<file path="src/rtl/uart_pkg.sv">
`default_nettype none
// ============================================================================
//  Module      : uart_pkg
//  Description : Definitions shared by the UART transmitter and receiver:
//                frame state encodings, parity-mode constants and the
//                default baud divider.
//  Revision    : 1.0 - initial release
// ============================================================================
package uart_pkg;

    // Frame sequencer states. Width is fixed so the encodings are identical
    // across every block that imports this package.
    typedef enum logic [2:0] {
        ST_IDLE   = 3'd0,
        ST_START  = 3'd1,
        ST_DATA   = 3'd2,
        ST_PARITY = 3'd3,
        ST_STOP   = 3'd4
    } uart_state_e;

    // Seed XORed into the data parity: 0 gives even parity, 1 gives odd parity.
    localparam logic c_PARITY_EVEN = 1'b0;
    localparam logic c_PARITY_ODD  = 1'b1;

    // clk cycles per serial bit when the instantiating block does not override it.
    localparam int c_DEFAULT_CLKS_PER_BIT = 16;

endpackage : uart_pkg
`default_nettype wire

</file>
<file path="src/rtl/uart_baud_tick.sv">
`default_nettype none
// ============================================================================
//  Module      : uart_baud_tick
//  Description : Baud counter. Counts 0..CLKS_PER_BIT-1 and asserts tick for
//                one cycle on the terminal count. clear holds the count at 0
//                so a bit period starts exactly when the owner releases it.
//  Revision    : 1.0 - initial release
// ============================================================================
module uart_baud_tick
    import uart_pkg::*;
#(
    parameter int CLKS_PER_BIT = c_DEFAULT_CLKS_PER_BIT
) (
    input  logic clk,
    input  logic rst,
    input  logic clear,
    output logic tick
);

    localparam int                 c_CNT_W = (CLKS_PER_BIT > 1) ? $clog2(CLKS_PER_BIT) : 1;
    localparam logic [c_CNT_W-1:0] c_LAST  = c_CNT_W'(CLKS_PER_BIT - 1);

    logic [c_CNT_W-1:0] r_cnt;

    assign tick = (r_cnt == c_LAST);

    // Count one bit period, wrapping to zero on the terminal count only.
    always_ff @(posedge clk) begin
        if (rst || clear) begin
            r_cnt <= '0;
        end else if (tick) begin
            r_cnt <= '0;
        end else begin
            r_cnt <= r_cnt + 1'b1;
        end
    end

endmodule : uart_baud_tick
`default_nettype wire

</file>
<file path="src/rtl/uart_tx_frame.sv">
`default_nettype none
// ============================================================================
//  Module      : uart_tx_frame
//  Description : Parametrised UART transmitter with valid/ready input.
//                Frame = start bit, DATA_W data bits (LSB first), optional
//                parity bit, STOP_BITS stop bits; each bit CLKS_PER_BIT clks.
//                The serial output is driven straight from a flop.
//  Revision    : 1.0 - initial release
// ============================================================================
module uart_tx_frame
    import uart_pkg::*;
#(
    parameter int DATA_W       = 8,
    parameter int CLKS_PER_BIT = c_DEFAULT_CLKS_PER_BIT,
    parameter int PARITY_EN    = 0,
    parameter int PARITY_ODD   = 0,
    parameter int STOP_BITS    = 1
) (
    input  logic              clk,
    input  logic              rst,
    input  logic [DATA_W-1:0] tx_data,
    input  logic              tx_valid,
    output logic              tx_ready,
    output logic              tx,
    output logic              busy,
    output logic              done
);

    localparam int                 c_BIT_W       = $clog2(DATA_W + 1);
    localparam logic [c_BIT_W-1:0] c_LAST_DATA   = c_BIT_W'(DATA_W - 1);
    localparam logic [c_BIT_W-1:0] c_LAST_STOP   = c_BIT_W'(STOP_BITS - 1);
    localparam logic               c_PARITY_SEED = (PARITY_ODD != 0) ? c_PARITY_ODD : c_PARITY_EVEN;

    uart_state_e        r_state;
    uart_state_e        w_state_next;
    logic [DATA_W-1:0]  r_shift;
    logic [DATA_W-1:0]  w_shift_next;
    logic [c_BIT_W-1:0] r_bit_cnt;
    logic [c_BIT_W-1:0] w_bit_cnt_next;
    logic               r_parity;
    logic               w_parity_next;
    logic               r_tx;
    logic               w_tx_next;
    logic               w_done;
    logic               w_accept;
    logic               w_tick;

    assign tx_ready = (r_state == ST_IDLE);
    assign busy     = (r_state != ST_IDLE);
    assign w_accept = tx_valid && tx_ready;
    assign tx       = r_tx;
    assign done     = w_done;

    // The baud counter is parked at zero while idle, so the start bit gets a
    // full period beginning on the accept edge.
    uart_baud_tick #(
        .CLKS_PER_BIT (CLKS_PER_BIT)
    ) u_baud_tick (
        .clk   (clk),
        .rst   (rst),
        .clear (r_state == ST_IDLE),
        .tick  (w_tick)
    );

    // State, shift register, bit counter, parity and serial output flops.
    always_ff @(posedge clk) begin
        if (rst) begin
            r_state   <= ST_IDLE;
            r_shift   <= '0;
            r_bit_cnt <= '0;
            r_parity  <= 1'b0;
            r_tx      <= 1'b1;
        end else begin
            r_state   <= w_state_next;
            r_shift   <= w_shift_next;
            r_bit_cnt <= w_bit_cnt_next;
            r_parity  <= w_parity_next;
            r_tx      <= w_tx_next;
        end
    end

    // Next-state logic; w_tx_next is the line level for the coming bit period.
    always_comb begin
        w_state_next   = r_state;
        w_shift_next   = r_shift;
        w_bit_cnt_next = r_bit_cnt;
        w_parity_next  = r_parity;
        w_tx_next      = r_tx;
        w_done         = 1'b0;

        case (r_state)
            ST_IDLE: begin
                w_tx_next = 1'b1;
                if (w_accept) begin
                    w_state_next   = ST_START;
                    w_shift_next   = tx_data;
                    w_parity_next  = (^tx_data) ^ c_PARITY_SEED;
                    w_bit_cnt_next = '0;
                    w_tx_next      = 1'b0;
                end
            end

            ST_START: begin
                if (w_tick) begin
                    w_state_next   = ST_DATA;
                    w_bit_cnt_next = '0;
                    w_tx_next      = r_shift[0];
                end
            end

            ST_DATA: begin
                if (w_tick) begin
                    if (r_bit_cnt == c_LAST_DATA) begin
                        w_bit_cnt_next = '0;
                        if (PARITY_EN != 0) begin
                            w_state_next = ST_PARITY;
                            w_tx_next    = r_parity;
                        end else begin
                            w_state_next = ST_STOP;
                            w_tx_next    = 1'b1;
                        end
                    end else begin
                        w_bit_cnt_next = r_bit_cnt + 1'b1;
                        w_shift_next   = r_shift >> 1;
                        w_tx_next      = r_shift[1];
                    end
                end
            end

            ST_PARITY: begin
                if (w_tick) begin
                    w_state_next   = ST_STOP;
                    w_bit_cnt_next = '0;
                    w_tx_next      = 1'b1;
                end
            end

            ST_STOP: begin
                w_tx_next = 1'b1;
                if (w_tick) begin
                    if (r_bit_cnt == c_LAST_STOP) begin
                        w_done         = 1'b1;
                        w_state_next   = ST_IDLE;
                        w_bit_cnt_next = '0;
                    end else begin
                        w_bit_cnt_next = r_bit_cnt + 1'b1;
                    end
                end
            end

            default: begin
                w_state_next   = ST_IDLE;
                w_bit_cnt_next = '0;
                w_tx_next      = 1'b1;
            end
        endcase
    end

endmodule : uart_tx_frame
`default_nettype wire

</file>
<file path="config.mk">
export PLATFORM = ihp-sg13g2
export DESIGN_NAME = uart_tx_frame
export DESIGN_NICKNAME = d
export VERILOG_FILES = /design/src/rtl/uart_pkg.sv /design/src/rtl/uart_baud_tick.sv /design/src/rtl/uart_tx_frame.sv
export SDC_FILE = /design/constraint.sdc
export NUM_CORES = 1
export LEC_CHECK = 0
export ABC_AREA = 0
export BUFFER_PORTS_ARGS = -buffer_cell sg13g2_buf_4
export CORE_AREA = 18 18 81 84
export DETAILED_ROUTE_END_ITERATION = 10
export DIE_AREA = 0 0 99 102
export PLACE_DENSITY = 0.79
export RECOVER_POWER = 25
export SLEW_MARGIN = 40
export SYNTH_ARGS = -nofsm -noshare
export SYNTH_HDL_FRONTEND = slang
export SYNTH_SLANG_ARGS = --single-unit
</file>
<file path="constraint.sdc">
create_clock -name clk -period 1.5 [get_ports clk]
set_input_delay 0.375 -clock clk [delete_from_list [all_inputs] [get_ports clk]]
set_output_delay 0.375 -clock clk [all_outputs]
set_load 0.005 [all_outputs]
</file>
# Yosys cells after proc, flatten, opt, wreduce, memory -nomap -nowiden
# Index checks and enable logic that the tools add are counted.
classes:
  order_cmp: 0
  muxes: 28
  eq_ne: 15
  bitwise_logic: 0
  n_reduce_logical: 12
  mul: 0
  shifts: 0
  n_addsub: 2
  n_div: 0
ops:
  columns: ["op", "n"]
  rows:
  - ["4-bit two-way mux", 6]
  - ["8-bit two-way mux", 3]
  - ["3-bit two-way mux", 7]
  - ["4-bit case mux with 4 select lines", 1]
  - ["8-bit case mux with 2 select lines", 1]
  - ["3-bit case mux with 5 select lines", 1]
  - ["2-bit by 1-bit inequality test with 1-bit output, second input constant", 6]
  - ["4-bit by 1-bit adder with 4-bit output, second input constant", 2]
  - ["1-bit two-way mux", 8]
  - ["4-bit AND reduction", 2]
  - ["7-bit AND reduction", 1]
  - ["3-bit by 2-bit equality test with 1-bit output, second input constant", 2]
  - ["2-bit inequality test, second input constant", 3]
  - ["4-bit by 3-bit equality test with 1-bit output, second input constant", 1]
  - ["4-bit equality test, second input constant", 1]
  - ["4-bit zero test", 1]
  - ["1-bit case mux with 4 select lines", 1]
  - ["2-bit OR reduction", 2]
  - ["3-bit by 1-bit equality test with 1-bit output, second input constant", 1]
  - ["3-bit equality test, second input constant", 1]
  - ["3-bit zero test", 1]
  - ["3-bit AND reduction", 1]
  - ["3-bit nonzero test", 1]
  - ["2-bit nonzero test", 1]
  - ["2 further kinds", 2]
totals:
  wordCells: 62
  ramBits: 0
  latch_bits: 0
  rom_bits: 0
  out_inout_bits: 4
  mem_count: 0
  ff_bits: 20
  in_bits: 11

# Logic depth before layout (Yosys ltp)
# Gate-level depths: netlist of run 1.
logic_depth:
  ltp_word: 4
  ltp_mapped: 7
  mapped_depth_nobuf: 5

# Hierarchy
# Synthesis of run 1 repeated with hierarchy kept, for this count alone.
hier_totals:
  hier_cells: 145
  hier_area_um2: 2284.3
modules_own_cells:
  columns: ["module", "area_each_um2", "seq_area_each_um2", "n_inst", "cells_per_inst"]
  rows:
  - ["uart_tx_frame", 1964.9, 783.8, 1, 129]
  - ["uart_baud_tick", 319.3, 196.0, 1, 16]

# Worst setup path after synthesis of run 1
# OpenSTA, ideal clock, no wires.
synth_path:
  path_type: "flip-flop to output port"
  startpoint: "reg r_state[2]"
  endpoint: "out busy"
  path_buffers: 2
  path_stages_with_launch: 6
  required_time_ns: 1.125
  arrival_ns: 0.746
  setup_slack_ns: 0.379
  cell_sequence: "dfrbpq_1 -> buf_8 -> or2_1 -> buf_2 -> nor2_1 -> inv_1"
synth_between:
  elab_chain_len: 1
synth_rtl:
  columns: ["item", "line_no", "rtl"]
  rows:
  - ["start, declared", "uart_tx_frame.sv:34", "uart_state_e r_state;"]
  - ["start signal, assigned", "uart_tx_frame.sv:74", "r_state <= w_state_next;"]
  - ["3-bit nonzero test", "uart_tx_frame.sv:49", "assign busy = (r_state != ST_IDLE);"]
  - ["end, declared", "uart_tx_frame.sv:25", "output logic busy,"]
# No other way between the ends.

# Worst setup path in the final report of run 1
layout_path:
  startpoint: "reg r_state[1]"
  endpoint: "out done"
layout_between:
  elab_chain_len: 2
layout_rtl:
  columns: ["item", "line_no", "rtl"]
  rows:
  - ["3-bit equality test", "uart_tx_frame.sv:91", "case (r_state)"]
  - ["1-bit two-way mux", "uart_tx_frame.sv:91", null]
  - ["end, declared", "uart_tx_frame.sv:26", "output logic done"]
# No other way between the ends.

==> results of run 1 <==
## registers in the layout (all words and copies together) (netlist names)
register	flops
tx	1
r_bit_cnt	4
r_state	3
r_shift	8
u_baud_tick.r_cnt	4
## area by class of cell
| class | instances | area share (%) |
|---|---|---|
| tie cells | 20 | 5.70 |
| repair buffers | 28 | 12.0 |
| flip-flops and latches | 20 | 38.5 |
| clock buffers | 5 | 1.78 |
| multi-input cells | 97 | 41.1 |
| inverters | 4 | 0.855 |
## worst reg2reg max path, stage delays in order (launching register included)
cell      delay [ps]
dfrbpq_1         240
nand4_1          130
buf_2            110
buf_1             80
nand2_1           40
a22oi_1          150
buf_1            150
o21ai_1          110
a21oi_1           70
## per-layer routing
metal   vias to the layer above  share of wire (%)
Metal1                      552                  -
Metal5                        -                  0
Metal3                       23                 39
Metal4                        0                2.1
Metal2                      420                 59
## per-stage QoR
step	worst slack [ps]	total power, mW	cell area (um2)	utilization (%)	hold WS, ps
after floorplan	379	0.948	2330	-	273
after global placement	283	0.990	2470	61.6	291
after detailed placement	246	0.996	2470	61.6	294
after CTS	68.9	1.17	2510	62.7	310
after global routing	87.8	1.21	2550	63.5	304
final	183	1.16	2550	63.5	308
## logic make-up after synthesis
family | count (synthesis) | synth area share (%)
xor gates and xnor gates | 3 | 1.98
and+or+nand+nor | 46 | 21.4
other | 1 | 0.331
DFF | 20 | 44.6
buffers and inverters | 13 | 7.36
muxes | 9 | 7.44
AOI/OAI and AO/OA | 39 | 16.9
## cells in the mapped netlist (4+ instances only)
cell type and instances:
a21oi_1 16, nand3_1 4, mux2_1 9, nand2b_1 4, nor3_1 6, nand3b_1 7
dfrbpq_1 20, inv_1 4, nand2_1 8, o21ai_1 18, or4_1 5
## worst paths after layout
check | to | slack, ps | cells past startpoint
max | done | 180 | 4
min | r_shift[6] | 310 | 2
max reg2reg | r_bit_cnt[3] | 280 | 8
min reg2reg | r_shift[6] | 310 | 2
## power by group through the flow
stage	Combinational (mW)	Sequential, mW	Clock (mW)
6_report	0.198	0.786	0.175
5_1_grt	0.218	0.788	0.204
4_1_cts	0.198	0.786	0.182
3_5_place_dp	0.197	0.799	0
3_3_place_gp	0.193	0.797	0
2_1_floorplan	0.161	0.787	0
==> impl_results.md, run 1 <==
* Area leader, netlist: dfrbpq_1
* Total standard cell area after synthesis at 2200 um2
* Setup TNS at 0 ps
* Multi-input gate area in the final layout at approximately 1000 um2
* Outcome: completed
* Master of the slowest instance on the critical path: dfrbpq_1
* Synthesized instance count at 131
* Maximum number of pins on one net before global-route repair at 9
* GR Metal4 Demand/Resource at less than 1%
* Cell row count at 17
* CP startpoint: r_state[1]
* Metal2 track utilization from global routing at 13.3%
* Well-Tap Cells at 0
* Largest vdd supply drop at 3.73 mV
* Pwr/cell area at 455 nW/um2
* Remaining global-route overflow at 0
* Unrepaired setup endpoints after global routing: false
* Fmax achieved at between 700 and 800 MHz
* Input/output buffers at 14
* Share of synthesized area occupied by flip-flops and latches at between 40% and 50%
* Final worst path period share at between 80% and 90%
* Endpoints failing hold at 0
* CP Launch Type: flop
* Cell leakage power at around 100 nW
* Clock root cell: buf_2
* Capturing element type of the critical path: output pin
* Post-synth cell types at 28
* Switching Share at about a fifth
* Area of the core at 4010 um2
* Main synth FF type: dfrbpq_1
* Clock slew at the register clock pins of the worst setup and hold paths at 50 ps
* Warnings from Yosys at 1
* CTS tree: built
* Fillers at between 200 and 250
* CTS H-Tree Depth at 2
* Source-to-sink clock delay at the later pin of the worst-skew pair at roughly 200 ps
* Critical path buffers and inverters at 1
* Total Routed Length at roughly 3400 um
* Vias per cell at 5.72
* Number of gates resized after cts at 0
* Commonest non-fill, non-tap cells in the layout: dfrbpq_1 (20), tiehi (20), o21ai_1 (18)
* Category of cells accounting for the largest share of critical-path delay: simple AND/OR/NAND/NOR gates
* Hold wc startpoint: r_shift[6]
* Share of the synthesized area in the top cell type at approximately 45%
* Start of the worst register-to-register path: u_baud_tick.r_cnt[0]
* Initial antenna violation count at 0
* Internal power at ~0.93 mW
* Post-CTS setup buffer count at 0
* Via count of the first global-routing pass at about 950
* RePlAce Congestion at about 0.45
* Required arrival time at the worst endpoint at between 1000 and 1500 ps
* Detail Route Metal3 WL at 1300 um
* Number of storage elements in the synthesis netlist at 20
* Area taken by flip-flops and latches at around 1000 um2
* Cell Chain, Critical Path: nor2_2, nand2_1, nor3_1, buf_4
* Sw power at 0.232 mW
* Synth area leaders: dfrbpq_1 (45%), mux2_1 (7.4%), o21ai_1 (7.4%), a21oi_1 (6.6%), nand3b_1 (4.0%)
* Share of power burned in registers at between 60% and 70%
* CTS Sinks at 20
* Top-level port count at 15
* Final slew viol count at 0
* Pins over their fanout limit at 0
* Time the worst path needs with I/O delays and setup at between 1000 and 1500 ps
* DRC violation count after routing at 0
* Routed Antenna Nets at 0
* Total routed wire length on the Metal2 layer at ~2000 um
* Number of buffers created by CTS at 5
* Largest stage delay on the critical path at about 260 ps
* Number of instances in the placed design at approximately 170
* Slew at the pin closest to its max-slew limit at roughly 230 ps
* Diodes inserted at 0
* Die W at roughly 100 um
* Logic pwr share at between 15 and 20%
* Share of power burned in the clock network at between 15 and 20%
* Worst endpoint data arrival time at roughly 940 ps
* GRT Overall Usage at between 4 and 5%
* Global route hottest layer: Metal2
* Detail Placement HPWL at about 2600 um
* Worst min-delay path category: flop to flop
* Wire length of the first global-routing pass at roughly 5500 um
* Initial DRC Count at 75
* Die span in y at just over 100 um
* Total vias in the final route at around 1000
* Metal4 layer wire length in the routed design at between 70 and 80 um
* Final setup violation count at 0
* Max-cap check violation count at 0
* Quantity of hold-fixing buffers added after cts at 0
* Worst Skew at ~5.7 ps
* Starting utilization of the core area at between 50% and 60%
* Share of final-layout standard cells stronger than drive strength 1 at 13.8%
* Number of non-filler instances in the completed layout at approximately 170
* Type of the setup path with the least slack: flop to output pin
* Detailed-routing iteration count for the pre-antenna-repair pass at 4
* Die ar. at 10100 um2
* Detailed-route wire length per cell at 19.4 um
* Worst rel slew slack at slightly above 90%
* Maximum clock insertion buffer count at 2
* Grt Metal3 use at between 7 and 8%
* Area Overhead vs Synth at 16.0%
* Nets at between 150 and 200
* Max FO, Critical Path at 8
* Average size of a mapped cell at 16.8 um2
Power figures use the tool's default switching activity.
==> run 2, diff against run 1 <==
==> constraint.sdc (replaced) <==
create_clock -name clk -period 1.5 [get_ports clk]
set_input_delay 0.075 -clock clk [delete_from_list [all_inputs] [get_ports clk]]
set_output_delay 0.075 -clock clk [all_outputs]
set_load 0.005 [all_outputs]
==> run 2 against run 1 <==
  * Cell count shrank 1.1%
  * Non-clock buffer count shrank 2
  * Maximum frequency grew 7.6%
  * Total power shrank 0.27%
  * Die area is the same
  * Global-route usage grew 0.16 points
  * Largest power group unchanged
==> impl_results.md, run 2 (synthesized netlist as in run 1, its figures left out) <==
* Outcome: completed
* Endpoints failing hold at 0
* Total vias in the final route at approximately 1000
* Final worst path period share at 81.6%
* Minimum setup slack in the final design at 276 ps
* Worst endpoint data arrival time at between 1000 and 1500 ps
* Nets at approximately 190
* Remaining global-route overflow at 0
* Detailed-route wire length per cell at 20.1 um
* Starting utilization of the core area at a little over half
* Diodes inserted at 0
* CP Launch Type: flop
* DRC violation count after routing at 0
* Final worst hold slack at about 52 ps
* Area of the core at roughly 4000 um2
* Input/output buffers at 14
* Source-to-sink clock delay at the later pin of the worst-skew pair at between 150 and 200 ps
* Slew at the pin closest to its max-slew limit at ~300 ps
* Category of cells accounting for the largest share of critical-path delay: compound AO/OA/AOI/OAI gates
* Worst rel slew slack at between 80 and 90%
* Type of the setup path with the least slack: flop to flop
* Final slew viol count at 0
* Critical path buffers and inverters at 1
* Setup TNS at 0 ps
* Wire length of the first global-routing pass at between 5000 and 6000 um
* Worst Skew at roughly 3.5 ps
* Placement Cell Area at between 2000 and 2500 um2
* Master of the slowest instance on the critical path: dfrbpq_1
* Max FFs per register at 8
* Time the worst path needs with I/O delays and setup at 1220 ps
* Clock slew at the register clock pins of the worst setup and hold paths at 50 ps
* Number of instances in the placed design at 166
* Maximum clock insertion buffer count at 2
* DP Worst Slack at approximately 290 ps
* Cell Chain, Critical Path: nor2_2, nand2b_2, a22oi_1, buf_1, o21ai_1, a21oi_1
* Area Overhead vs Synth at 15.6%
* CTS tree: built
* Cell leakage power at between 100 and 150 nW
* RePlAce Congestion at 0.452
* Largest stage delay on the critical path at around 290 ps
* Post-layout util at 63.3%
* Leading registers by flop count: r_shift x8, r_bit_cnt x4, u_baud_tick.r_cnt x4
* Pwr/cell area at 455 nW/um2
* Unrepaired setup endpoints after global routing: false
* GRT Overall Usage at 5.13%
* Capturing element type of the critical path: flop
* Share of final-layout standard cells stronger than drive strength 1 at a little over an eighth
* Fin area at roughly 2500 um2
* Fmax achieved at 817 MHz
* Final setup violation count at 0
* Required arrival time at the worst endpoint at between 1500 and 2000 ps
* Number of non-filler instances in the completed layout at between 150 and 200
* Maximum number of pins on one net before global-route repair at 9
* CTS H-Tree Depth at 2
* Die span in y at approximately 100 um
* Well-Tap Cells at 0
* Number of buffers created by CTS at 5
* Pins over their fanout limit at 0
* Clock root cell: buf_2
* Initial antenna violation count at 0
* Detail Placement HPWL at about 2700 um
* Commonest non-fill, non-tap cells in the layout: dfrbpq_1 (20), tiehi (20), o21ai_1 (18)
* Routed Antenna Nets at 0
* Die W at a little under 100 um
* Worst min-delay path category: input pin to flop
* Register containing the most flip-flops in the final layout: r_shift
* Top-level port count at 15
* Post-CTS setup buffer count at 0
* Quantity of hold-fixing buffers added after cts at 0
* Initial DRC Count at between 70 and 80
* Max-cap check violation count at 0
* Largest vdd supply drop at about 3 mV
* Cell row count at 17
* Detailed-routing iteration count for the pre-antenna-repair pass at 4
* Vias per cell at ~5.8
* Number of gates resized after cts at 0
* Total Routed Length at 3450 um
* Max FO, Critical Path at 8
* Total design power at about 1.2 mW
* CTS Sinks at 20
* Via count of the first global-routing pass at ~970
* Die ar. at 10100 um2
run 2: cell type report:
| class | count | area, um2 |
|---|---|---|
| clock buffers | 5 | 45.4 |
| multi-input cells | 97 | 1050 |
| fillers | 210 | 1470 |
| tie cells | 20 | 145 |
| repair buffers | 26 | 299 |
| inverters | 4 | 21.8 |
| flip-flops and latches | 20 | 980 |
run 2: worst paths after layout:
check | cells past startpoint | endpoint | start | slack [ps]
setup / recovery | 6 | r_bit_cnt[1] | r_state[1] | 280
hold / removal | 3 | r_shift[7] | tx_data[7] | 50
setup reg to reg | 6 | r_bit_cnt[1] | r_state[1] | 280
hold reg to reg | 2 | r_shift[4] | r_shift[4] | 310
run 2: layer usage:
layer | GRT usage (%) | vias to the layer above | wire [um]
Metal1 | - | 547 | -
Metal2 | 14.0 | 444 | 2100
Metal3 | 7.21 | 15 | 1310
Metal4 | 0 | 0 | 44
Metal5 | 0 | - | 0
run 2: where the power goes:
group	total (mW)	internal, mW	switching [mW]
Sequential	0.787	0.764	0.0230
Clock	0.172	0.0662	0.106
Combinational	0.197	0.0975	0.0991
run 2: tightest hold or removal path, cell delays in order:
cell,delay (ps)
buf_4,60
nand3_1,40
a21oi_1,50
==> run 3, diff against run 2 <==
--- a/config.mk
+++ b/config.mk
@@ -5,12 +5,12 @@
 export SDC_FILE = /design/constraint.sdc
 export NUM_CORES = 1
 export LEC_CHECK = 0
-export ABC_AREA = 0
+export ABC_AREA = 1
 export BUFFER_PORTS_ARGS = -buffer_cell sg13g2_buf_4
-export CORE_AREA = 18 18 81 84
+export CORE_MARGIN = 18
+export CORE_UTILIZATION = 58
 export DETAILED_ROUTE_END_ITERATION = 10
-export DIE_AREA = 0 0 99 102
-export PLACE_DENSITY = 0.79
+export PLACE_DENSITY = 0.81
 export RECOVER_POWER = 25
 export SLEW_MARGIN = 40
 export SYNTH_ARGS = -nofsm -noshare
==> constraint.sdc (replaced) <==
create_clock -name clk -period 1.2 [get_ports clk]
set_input_delay 0.06 -clock clk [delete_from_list [all_inputs] [get_ports clk]]
set_output_delay 0.06 -clock clk [all_outputs]
set_load 0.005 [all_outputs]
==> run 3 against run 2 <==
  * Global-route usage up 0.52 points
  * Die area down 4.6%
  * Maximum frequency up 12%
==> impl_results.md, run 3 <==
* Unrepaired setup endpoints after global routing: false
* Maximum number of pins on one net before global-route repair at 9
* Required arrival time at the worst endpoint at between 1000 and 1500 ps
* Leading registers by flop count: r_shift x8, r_bit_cnt x4, u_baud_tick.r_cnt x4
* Area Overhead vs Synth at 19.2%
* Starting utilization of the core area at 60.3%
* Number of buffers created by CTS at 5
* Worst endpoint data arrival time at ~1200 ps
* Slew at the pin closest to its max-slew limit at about 170 ps
* Final setup violation count at 0
* Final worst path period share at between 90% and 100%
* Die span in y at roughly 98 um
* Warnings from Yosys at 1
* Average size of a mapped cell at ~14 um2
* Diodes inserted at 0
* Worst Skew at roughly 3.7 ps
* Time the worst path needs with I/O delays and setup at ~1100 ps
* Routed Antenna Nets at 0
* Share of the synthesized area in the top cell type at between 40% and 50%
* Capturing element type of the critical path: flop
* Type of the setup path with the least slack: flop to flop
* Final slew viol count at 0
* Via count of the first global-routing pass at approximately 1100
* Total Routed Length at 3640 um
* Pwr/cell area at between 900 and 1000 nW/um2
* Setup TNS at 0 ps
* Total vias in the final route at 1117
* Detailed-route wire length per cell at roughly 18 um
* Max FFs per register at 8
* CTS H-Tree Depth at 2
* Detail Placement HPWL at 2860 um
* Wire length of the first global-routing pass at just under 6000 um
* Clock root cell: buf_2
* Source-to-sink clock delay at the later pin of the worst-skew pair at 190 ps
* Number of storage elements in the synthesis netlist at 20
* Largest vdd supply drop at around 7.0 mV
* Most common cell after layout, fill and taps aside: nand2_1
* Most used standard cell by instance count after synthesis: nand2_1
* Worst min-delay path category: input pin to flop
* CP Launch Type: flop
* GRT Overall Usage at roughly 5.7%
* Register containing the most flip-flops in the final layout: r_shift
* Synthesized instance count at between 150 and 200
* Maximum clock insertion buffer count at 2
* Vias per cell at about 5.4
* Detailed-routing iteration count for the pre-antenna-repair pass at 4
* Endpoints failing hold at 0
* Worst rel slew slack at between 90 and 100%
* Fmax achieved at between 900 and 1000 MHz
* Post-synth cell types at 26
* Share of synthesized area occupied by flip-flops and latches at 43.8%
* Synth area leaders: dfrbpq_1 (44%), nor2_2 (8.8%), nand2_1 (8.4%), nand3_1 (5.7%), a21oi_1 (5.3%)
* Number of instances in the placed design at between 150 and 200
* Cell leakage power at ~77 nW
* Clock slew at the register clock pins of the worst setup and hold paths at 60 ps
* Initial antenna violation count at 0
* Initial DRC Count at ~70
* Max-cap check violation count at 0
* Outcome: completed
* Total standard cell area after synthesis at 2240 um2
* Commonest non-fill, non-tap cells in the layout: nand2_1 (26), tiehi (20), nor2_2 (19)
* Die ar. at between 9000 and 10000 um2
* Top-level port count at 15
* CTS tree: built
* Area leader, netlist: dfrbpq_1
* Largest stage delay on the critical path at between 200 and 250 ps
* Master of the slowest instance on the critical path: dfrbpq_2
* Pins over their fanout limit at 0
* Share of final-layout standard cells stronger than drive strength 1 at a little over a quarter
* Max FO, Critical Path at 8
* Cell Chain, Critical Path: nor3_1, buf_1, inv_1, nand2_2, buf_2, nand3_1, nand2_1, nor2_2
* Main synth FF type: dfrbpq_1
* Ranking of synthesized cells by instance count: nand2_1 (26), dfrbpq_1 (20), nor2_2 (18)
* CTS Sinks at 20
* Die W at roughly 100 um
* Nets at around 220
* RePlAce Congestion at between 0.4 and 0.5
* Area of the core at 3720 um2
* Input/output buffers at 14
* Well-Tap Cells at 0
* Remaining global-route overflow at 0
* DRC violation count after routing at 0
* Number of non-filler instances in the completed layout at 206
* Cell row count at 16
* Total design power at between 2 and 3 mW
run 3: changes by cell type after synthesis, sizes merged, moves of 3 or more:
cell    change
nand2b      -3
nor2       +29
nand2      +23
or4         -5
a21oi       -4
o21ai      -13
nand3b      -4
nand3      +10
inv        +12
nor2b       +9
buf         -4
nor3        -3
mux2        -9
run 3: per-layer routing:
layer	GRT usage (%)	wire, um	vias to the layer above
Metal2	14.6	2000	479
Metal4	0.209	132	0
Metal1	-	-	602
Metal5	0	0	-
Metal3	8.59	1500	36
run 3: per-stage QoR:
stage / area (um2) / hold slack [ps] / utilization [%] / setup WS [ps]
5_1_grt: 2670 / 39.4 / 71.8 / 4.07
6_report: 2670 / 58.4 / 71.8 / 111
3_3_place_gp: 2580 / 262 / 69.5 / 42.4
2_1_floorplan: 2380 / 173 / - / 194
4_1_cts: 2650 / 47.9 / 71.2 / 14.0
3_5_place_dp: 2580 / 263 / 69.5 / -72.8
run 3: area by class of cell:
type	instances	area, um2
Inverter	16	98.0
Clock buffer	5	45.4
Tie cell	20	145
Timing Repair Buffer	25	290
Multi-Input combinational cell	120	1100
Sequential cell	20	985
Fill cell	195	1050
run 3: what timing repair did:
action	in CTS	in global routing
pin swaps	1	0
setup buffers	2	0
hold buffers	0	0
gates resized for setup	0	9
endpoints found under the setup margin	4	15
run 3: power by group:
group | total, mW | internal [mW] | switching, mW
registers | 1.26 | 1.16 | 0.0945
logic | 1.05 | 0.463 | 0.591
clock network | 0.225 | 0.0830 | 0.142
run 3: path summary, 6_finish.rpt:
kind | startpoint | slack (ps) | to | depth (start not counted)
min reg2reg | r_bit_cnt[2] | 290 | r_bit_cnt[2] | 2
max | r_state[1] | 110 | r_shift[6] | 8
max reg2reg | r_state[1] | 110 | r_shift[6] | 8
min | rst | 60 | r_bit_cnt[2] | 3
run 3: worst max-delay path: cells and delay by family, from the launching register on:
family	cells	cell delay, ps
AND/OR/NAND/NOR	5	420
buffers and inverters	3	330
flip-flops	1	230
run 3: cell families (layout without fill, tap and decap cells):
logic type	after synthesis	after routing	share of synthesized area, %
compound gates	20	20	8.43
xor+xnor	1	1	0.648
buf+inv	21	46	7.21
flops	20	20	43.8
other cells	1	20	0.324
simple gates	99	99	39.6
